## src/rtl/sr_cmd_ctrl.sv

```systemverilog
// sr_cmd_ctrl: upstream command stage for a D-based SR flip-flop.
// Turns handshaked SET/CLEAR/TOGGLE/NOP commands into single-cycle S/R
// pulses, then verifies the flip-flop's Q feedback. A failed check is
// retried up to MAX_RETRY times, after which the sticky FAIL state is held
// until err_clr is seen.
//
// Ports:
//   clock      sole clock, rising edge
//   reset      asynchronous active-low reset
//   cmd_valid  command present (accepted when cmd_ready=1)
//   cmd        00 NOP, 01 SET, 10 CLEAR, 11 TOGGLE
//   q_fb       Q of the downstream SR flip-flop
//   err_clr    leaves FAIL (ignored in other states)
//   cmd_ready  controller idle and able to accept a command
//   S, R       set / reset drive, never both high
//   done       one-cycle pulse: command complete with Q verified
//   fail       sticky: retries exhausted
module sr_cmd_ctrl #(
  parameter int unsigned MAX_RETRY = 3
) (
  input  logic       clock,
  input  logic       reset,
  input  logic       cmd_valid,
  input  logic [1:0] cmd,
  input  logic       q_fb,
  input  logic       err_clr,
  output logic       cmd_ready,
  output logic       S,
  output logic       R,
  output logic       done,
  output logic       fail
);

  localparam int unsigned CMD_W   = 2;
  localparam int unsigned RETRY_W = 3;

  localparam logic [CMD_W-1:0] CMD_NOP   = 2'b00;
  localparam logic [CMD_W-1:0] CMD_SET   = 2'b01;
  localparam logic [CMD_W-1:0] CMD_CLEAR = 2'b10;

  typedef enum logic [1:0] {
    ST_IDLE,
    ST_DRIVE,
    ST_CHECK,
    ST_FAIL
  } state_e;

  state_e               state_q, state_d;
  logic [RETRY_W-1:0]   retry_q, retry_d;
  logic                 target_q, target_d;
  logic                 ready_q, ready_d;
  logic                 s_q, s_d;
  logic                 r_q, r_d;
  logic                 done_q, done_d;
  logic                 fail_q, fail_d;
  logic                 accept;

  // Next state, retry/target bookkeeping and next registered outputs.
  always_comb begin
    state_d  = state_q;
    retry_d  = retry_q;
    target_d = target_q;
    done_d   = 1'b0;
    accept   = cmd_valid && ready_q && (state_q == ST_IDLE);

    case (state_q)
      ST_IDLE: begin
        if (accept) begin
          if (cmd == CMD_NOP) begin
            done_d = 1'b1;
          end else begin
            if (cmd == CMD_SET) begin
              target_d = 1'b1;
            end else if (cmd == CMD_CLEAR) begin
              target_d = 1'b0;
            end else begin
              target_d = ~q_fb;
            end
            retry_d = '0;
            state_d = ST_DRIVE;
          end
        end
      end
      ST_DRIVE: begin
        state_d = ST_CHECK;
      end
      ST_CHECK: begin
        if (q_fb == target_q) begin
          state_d = ST_IDLE;
          done_d  = 1'b1;
        end else if (retry_q < RETRY_W'(MAX_RETRY)) begin
          retry_d = retry_q + RETRY_W'(1);
          state_d = ST_DRIVE;
        end else begin
          state_d = ST_FAIL;
        end
      end
      ST_FAIL: begin
        if (err_clr) begin
          state_d = ST_IDLE;
        end
      end
      default: begin
        state_d = ST_IDLE;
      end
    endcase

    // Outputs follow the state being entered, so each is a clean register.
    s_d     = (state_d == ST_DRIVE) &&  target_d;
    r_d     = (state_d == ST_DRIVE) && !target_d;
    ready_d = (state_d == ST_IDLE);
    fail_d  = (state_d == ST_FAIL);
  end

  // State and output registers.
  always_ff @(posedge clock or negedge reset) begin
    if (!reset) begin
      state_q  <= ST_IDLE;
      retry_q  <= '0;
      target_q <= 1'b0;
      ready_q  <= 1'b0;
      s_q      <= 1'b0;
      r_q      <= 1'b0;
      done_q   <= 1'b0;
      fail_q   <= 1'b0;
    end else begin
      state_q  <= state_d;
      retry_q  <= retry_d;
      target_q <= target_d;
      ready_q  <= ready_d;
      s_q      <= s_d;
      r_q      <= r_d;
      done_q   <= done_d;
      fail_q   <= fail_d;
    end
  end

  assign cmd_ready = ready_q;
  assign S         = s_q;
  assign R         = r_q;
  assign done      = done_q;
  assign fail      = fail_q;

endmodule

```

## config.mk

```make
export PLATFORM = ihp-sg13g2
export DESIGN_NAME = sr_cmd_ctrl
export DESIGN_NICKNAME = d
export VERILOG_FILES = /design/src/rtl/sr_cmd_ctrl.sv
export SDC_FILE = /design/constraint.sdc
export NUM_CORES = 1
export LEC_CHECK = 0
export CAP_MARGIN = 20
export CORE_AREA = 25 25 88 91
export CTS_BUF_LIST = sg13g2_buf_16
export DETAILED_ROUTE_END_ITERATION = 10
export DIE_AREA = 0 0 113 116
export DONT_BUFFER_PORTS = 1
export SLEW_MARGIN = 5
export SYNTH_ARGS = -nofsm -noshare
export SYNTH_HDL_FRONTEND = slang
export SYNTH_SLANG_ARGS = --single-unit
```

## constraint.sdc

```tcl
create_clock -name clock -period 1.5 [get_ports clock]
set_clock_uncertainty 0.2 [all_clocks]
set_input_delay 0 -clock clock [delete_from_list [all_inputs] [get_ports clock]]
set_output_delay 0 -clock clock [all_outputs]
set_load 0.05 [all_outputs]
```

==> implementation parameters, run 1 <==
Parameter                              Value

Cells and area
  Antenna Diode Count ... 0
  Share of cells above drive strength 1 ... under 10%
  Post-layout nets ... 72
  Synthesis-to-finish area growth ... 29.74%

Timing
  Shortest clock period the worst path allows after layout ... around 1.3 ns
  Worst Tran Pin Value ... 0.2271 ns
  Number of setup violations in the final report ... 0
  RSZ-0062 raised after global routing ... no
  Final Cycle Share ... between 80 and 90%
  Number of hold violations in the final report ... 0
  Max-fanout violation count ... 0
  Peak clock frequency supported by timing ... between 700 and 800 MHz
  Final max-slew violation count ... 0
  Setup Total Neg Slack ... 0 ns
  Worst-case hold slack ... roughly 0.095 ns
  Worst rel slew slack ... between 90% and 100%

Clock tree
  Clock buffer count from CTS ... 3
  Clock sink count ... 11
  H-tree depth ... 1
  CTS Buffer Depth ... 2
  CTS tree ... built
  Count of cells resized by post-cts repair ... 0
  Root Buffer ... sg13g2_buf_16
  Clk slew on worst S/H paths ... 0.02 ns
  Clock latency reported for the late side of the worst-skew pair ... about 0.12 ns

Placement
  Number of port buffers ... 0
  GPL Wtd Cong ... 0.5108
  HPWL reported at the end of detailed placement ... 1198 um

Critical path
  CP cell instances ... nor2_2, nand4_1, dlygate4sd3_1, o21ai_1, nor2_1
  Largest fanout of any net on the critical path ... 7
  Kind of start point of the critical path ... flop
  Setup crit end kind ... flop
  WP data required ... between 1 and 1.5 ns
  Slack of the worst reg-to-reg path ... between 0.15 and 0.2 ns
  Critical path arrival ... ~1.1 ns
  Largest stage delay on the critical path ... roughly 0.42 ns
  Slowest cell on crit path ... sg13g2_dlygate4sd3_1
  Worst setup path category ... reg2reg

Synth
  Netlist cell types ... 20
  Post-Syn Area per Cell ... between 15 and 20 um2
  Synthesized instance count ... 51
  Yosys warning count ... 1
  Portion of the post-synthesis area used by sequential elements ... roughly 59%
  Post-synthesis instance area ... 909.0 um2
  Post-Synthesis Net Count ... between 50 and 60
  Synthesized flop and latch total ... 11
  Ys flop type ... sg13g2_dfrbpq_1

Floorplanning
  Initial Utilization ... between 20% and 30%
  Core Region ... ~4000 um2
  Standard-cell row count ... 17
  Boundary Pins ... 12
  Die span in x ... between 100 and 150 um
  Tap Cells ... 0
  Overall die height ... between 100 and 150 um
  Area enclosed by the die boundary ... about 13000 um2

Routing
  Routed wirelength normalized by instance count ... about 25 um
  Via total after detailed routing ... between 400 and 500
  First-pass iteration count of the detailed router ... 4
  Detail-routed via count per cell ... about 6.3
  Number of design rule violations left after detail routing ... 0
  Antenna-violating nets left ... 0
  Initial DRC count ... 30
  Total wirelength of the detailed-routed design ... 1630 um

GRT
  Total overflow reported by the global router ... 0
  Maximum number of pins on one net before global-route repair ... 12
  Number of global-route vias before repair ... a little under 400
  Total global-route track usage ... around 1.9%
  Wire length of the first global-routing pass ... 2613 um
  Initial antenna violation count ... 0

Run status
  Result of the run ... complete, no violations

Hold path
  Tightest Hold Check Type ... reg2reg

Pwr
  Total power ... between 0.001 and 0.0015 W
  Power density over the cells ... between 1000 and 1500 nW/um2
  Leakage power figure ... between 150 and 200 nW
  Largest vdd supply drop ... roughly 1.7 mV

Run
  Max-capacitance violation count ... 0
[cells in the mapped netlist (2+ instances only)]
cell type	instances	share of area, %
sg13g2_nor2_2	2	2.4
sg13g2_a21o_1	2	2.8
sg13g2_nand2_1	3	2.4
sg13g2_a21oi_1	3	3.0
sg13g2_nand2b_1	2	2.0
sg13g2_nor3_1	2	2.0
sg13g2_inv_1	6	3.6
sg13g2_nor2_1	2	1.6
sg13g2_dfrbpq_1	11	59
sg13g2_and2_1	2	2.0
sg13g2_and3_1	3	4.2
sg13g2_o21ai_1	5	5.0
[power by group]
group | total, W | switching [W] | internal [W]
clock | 0.000385 | 0.0000916 | 0.000293
sequential | 0.000639 | 0.0000982 | 0.000540
combinational | 0.000228 | 0.000134 | 0.0000935
total | 0.00125 | 0.000324 | 0.000927
[layout make-up]
class	instances	area (um2)
Fill cell	268	2830
Sequential cell	11	538.9
Multi-Input combinational cell	34	337.5
Clock buffer	3	136.1
Timing Repair Buffer	9	128.8
Inverter	6	32.66
Clock inverter	1	5.443
[through the flow]
| stage | instances | area (um2) | setup slack (ns) | utilization, % |
|---|---|---|---|---|
| CTS | 63 | 1172 | 0.1843 | 29.23 |
| global route | 64 | 1179 | 0.1318 | 29.41 |
| finish | 64 | 1179 | 0.1771 | 29.41 |
| floorplan | 51 | 909.0 | 0.4302 | - |
| global placement | 52 | 916.3 | 0.4865 | 22.85 |
| detailed placement | 52 | 916.3 | 0.4794 | 22.85 |
[cells by family after synthesis]
logic type	count (synthesis)	synth area share [%]
XOR/XNOR	1	1.597
buffers and inverters	6	3.593
AND/OR/NAND/NOR	21	21.96
flip-flops	11	59.28
AO/OA/AOI/OAI	12	13.57
[worst max-delay path, delay by kind of cell, from the launching register on]
kind / cells / cell delay (ns)
buf+inv: 1 / 0.42
compound gates: 1 / 0.06
simple gates: 3 / 0.31
flops: 1 / 0.22
[registers in the layout, indices dropped and copies added (netlist names)]
register	cells
fail	1
R	1
S	1
state_q	2
retry_q	3
done	1
cmd_ready	1
target_q	1
[path summary, 6_finish.rpt]
path / from / end / cells past startpoint
max: state_q[0] / R / 5
min: retry_q[2] / retry_q[2] / 1
max reg2reg: state_q[0] / R / 5
min reg2reg: retry_q[2] / retry_q[2] / 1
max in group asynchronous: reset / fail / 2
min in group asynchronous: reset / retry_q[2] / 1
[timing repair]
action                    4_1_cts  5_1_grt
hold buffers                    7        0
setup buffers                   0        0
hold endpoints to repair       20        0
[placed cells by master (no fill, tap or decap), drive strengths merged]
| cell | count |
|---|---|
| a21o | 2 |
| a21oi | 4 |
| a22oi | 1 |
| and2 | 2 |
| and3 | 3 |
| buf | 5 |
| dfrbpq | 11 |
| dlygate4sd3 | 7 |
| inv | 7 |
| nand2 | 3 |
| nand2b | 2 |
| nand3 | 1 |
| nand4 | 1 |
| nor2 | 4 |
| nor2b | 1 |
| nor3 | 2 |
| nor4 | 1 |
| o21ai | 5 |
| or2 | 1 |
| xnor2 | 1 |
[metal layers]
metal   vias to the layer above  global-route usage [%]  share of wire (%)  wire [um]
Metal5                        -                       0                  0          0
Metal4                        0                  0.2110                2.7         44
Metal3                       10                   3.108                 51        835
Metal2                      185                   4.290                 46        750
Metal1                      208                       -                  -          -
(Power assumes the default switching activity.)
==> run 2, diff against run 1 <==
- CORE_AREA: 25 25 88 91 -> 18 18 81 84
- DIE_AREA: 0 0 113 116 -> 0 0 99 102
- clock period: 1.5 -> 1.3 ns (I/O delays scaled with it)
==> run 2 against run 1 <==
- via count is 0.50% higher
- clock power increased by 15%
- sequential power is 16% higher
- power increased by 16%
- first-iteration DRC count increased by 23%
- wire length down 4.0%
- utilization increased by 0.54 points
- hold slack lost 0.082 ns
- register-to-register slack lost 0.11 ns
- global-route usage rose by 0.61 points
- setup slack worse by 0.15 ns
- sequential share of layout area is 0.68 points lower
==> implementation parameters, run 2 (synthesis results as in run 1) <==
Parameter                              Value

Critical path
  Largest stage delay on the critical path ... slightly below 0.4 ns
  Setup crit end kind ... flop
  Worst setup path category ... in2reg
  CP cell instances ... dlygate4sd3_1, nand2_1, dlygate4sd3_1, nand4_1, o21ai_1, nor2_1
  Reg2reg end ... fail
  Termination of the worst setup path ... R
  Kind of start point of the critical path ... input port
  Worst reg2reg path startpoint ... target_q
  Slack of the worst reg-to-reg path ... about 0.070 ns
  Number of cells on the worst reg-to-reg path ... 5
  CP Launch Point ... cmd[1]
  Largest fanout of any net on the critical path ... 3
  Number of cells on the critical path ... 6
  Cell type group with the largest total delay on the critical path ... buffers and inverters
  Worst path bufs/invs ... 2
  WP data required ... roughly 1.1 ns
  Slowest cell on crit path ... sg13g2_dlygate4sd3_1
  Critical path arrival ... ~1.1 ns
  Most used cell, CP ... sg13g2_dlygate4sd3_1

Cells and area
  Share of cells above drive strength 1 ... between 10 and 15%
  Most frequent standard cell in the layout excluding fill and tap cells ... sg13g2_dfrbpq_1
  Final instance area ... about 1200 um2
  Footprint of the multi-input gates ... 350.2 um2
  Largest Register ... retry_q
  Leading registers by flop count ... retry_q: 3 flops, state_q: 2 flops
  Number of flip-flops under the largest register name ... 3
  Synthesis-to-finish area growth ... 32.14%
  Commonest cells after routing, fill and taps aside ... 10 x sg13g2_dfrbpq_1, 7 x sg13g2_inv_1, 7 x sg13g2_dlygate4sd3_1, 5 x sg13g2_o21ai_1
  FF+latch area ... 540.7 um2
  Layout fillers ... ~270
  Post-layout nets ... 73
  Antenna Diode Count ... 0

GRT
  Total global-route track usage ... approximately 2.5%
  Number of global-route vias before repair ... 417
  Total overflow reported by the global router ... 0
  Maximum number of pins on one net before global-route repair ... 12
  Initial antenna violation count ... 0
  Wire length of the first global-routing pass ... 2520 um

Routing
  First-pass iteration count of the detailed router ... 4
  Antenna-violating nets left ... 0
  Via total after detailed routing ... approximately 410
  Wire length on Metal4 ... ~56 um
  Detail-routed via count per cell ... 6.231
  Routed wirelength normalized by instance count ... ~24 um
  Wire length on Metal3 ... approximately 740 um
  Post-route Metal2 wirelength ... ~770 um
  Initial DRC count ... 37
  Number of design rule violations left after detail routing ... 0
  Total wirelength of the detailed-routed design ... roughly 1600 um

Timing
  Worst-case hold slack ... 0.01255 ns
  Peak clock frequency supported by timing ... between 700 and 800 MHz
  Number of hold violations in the final report ... 0
  Worst rel slew slack ... around nine tenths
  Worst Tran Pin Value ... ~0.22 ns
  Max-fanout violation count ... 0
  Setup Total Neg Slack ... 0 ns
  Final Cycle Share ... a little over nine tenths
  Number of setup violations in the final report ... 0
  Final max-slew violation count ... 0
  Final worst slack ... between 0.02 and 0.03 ns
  RSZ-0062 raised after global routing ... no
  Shortest clock period the worst path allows after layout ... about 1.3 ns

Floorplanning
  Die span in x ... around 99 um
  Boundary Pins ... 12
  Standard-cell row count ... 17
  Area enclosed by the die boundary ... 10100 um2
  Tap Cells ... 0
  Initial Utilization ... between 20% and 30%
  Overall die height ... 102 um
  Core Region ... about 4000 um2

Placement
  Placed Instance Area ... 916.3 um2
  GPL Wtd Cong ... around 0.44
  HPWL reported at the end of detailed placement ... about 1100 um
  Pre-CTS setup slack ... between 0.2 and 0.3 ns
  Number of port buffers ... 0

Clock tree
  Root Buffer ... sg13g2_buf_16
  Clock latency reported for the late side of the worst-skew pair ... approximately 0.12 ns
  Clk slew on worst S/H paths ... 0.02 ns
  H-tree depth ... 1
  Clock sink count ... 11
  Clock buffer count from CTS ... 3
  CTS tree ... built
  CTS Buffer Depth ... 2

Run status
  Result of the run ... complete, no violations

Hold path
  Tightest Hold Check Type ... in2reg

Pwr
  Power density over the cells ... between 1000 and 1500 nW/um2
  Largest vdd supply drop ... between 4 and 5 mV
  Leakage power figure ... 182.5 nW
  Total power ... 0.001453 W

Run
  Max-capacitance violation count ... 0
run 2: cell count changes in the layout (fill, tap and decap cells not counted), sizes merged:
cell	before	now
buf	5	6
run 2: worst min path at each step:
stage / from / endpoint / slack (ns) / cells past startpoint
2_1_floorplan: reset / R / -0.10 / 0
3_3_place_gp: reset / state_q[0] / -0.1 / 0
3_5_place_dp: reset / retry_q[2] / -0.1 / 0
4_1_cts: q_fb / retry_q[0] / -0.02 / 3
5_1_grt: q_fb / done / 0.04 / 4
6_report: q_fb / done / 0.01 / 4
run 2: power by group:
group | switching [W] | internal [W]
clock | 0.000104 | 0.000338
combinational | 0.000155 | 0.000113
sequential | 0.000116 | 0.000626
total | 0.000376 | 0.00108
run 2: tightest hold or removal path, delay by kind of cell:
kind / cells / cell delay, ns
XOR/XNOR: 1 / 0.10
AND/OR/NAND/NOR: 2 / 0.15
AO/OA/AOI/OAI: 1 / 0.04
run 2: timing repair:
action                                 4_1_cts  5_1_grt
hold buffers                                 7        0
endpoints found under the hold margin       20        0
resized for setup                            0        3
setup buffers                                0        1
setup endpoints to repair                    0        2
run 2: layer usage:
layer	global-route usage (%)	up-vias	share of wire (%)
Metal5	0	-	0
Metal4	0.1881	0	3.6
Metal3	3.865	7	47
Metal2	6.112	188	49
Metal1	-	210	-
run 2: layout make-up:
class / count / area share [%]
clock buffer: 3 / 11.33
inverter: 6 / 2.719
timing repair buffer: 10 / 11.33
clock inverter: 1 / 0.4532
multi-input combinational: 34 / 29.15
sequential: 11 / 45.02
run 2: through the flow:
step / util (%) / std cells
CTS: 29.23 / 63
detailed placement: 22.85 / 52
finish: 29.95 / 65
floorplan: - / 51
global placement: 22.85 / 52
global route: 29.95 / 65
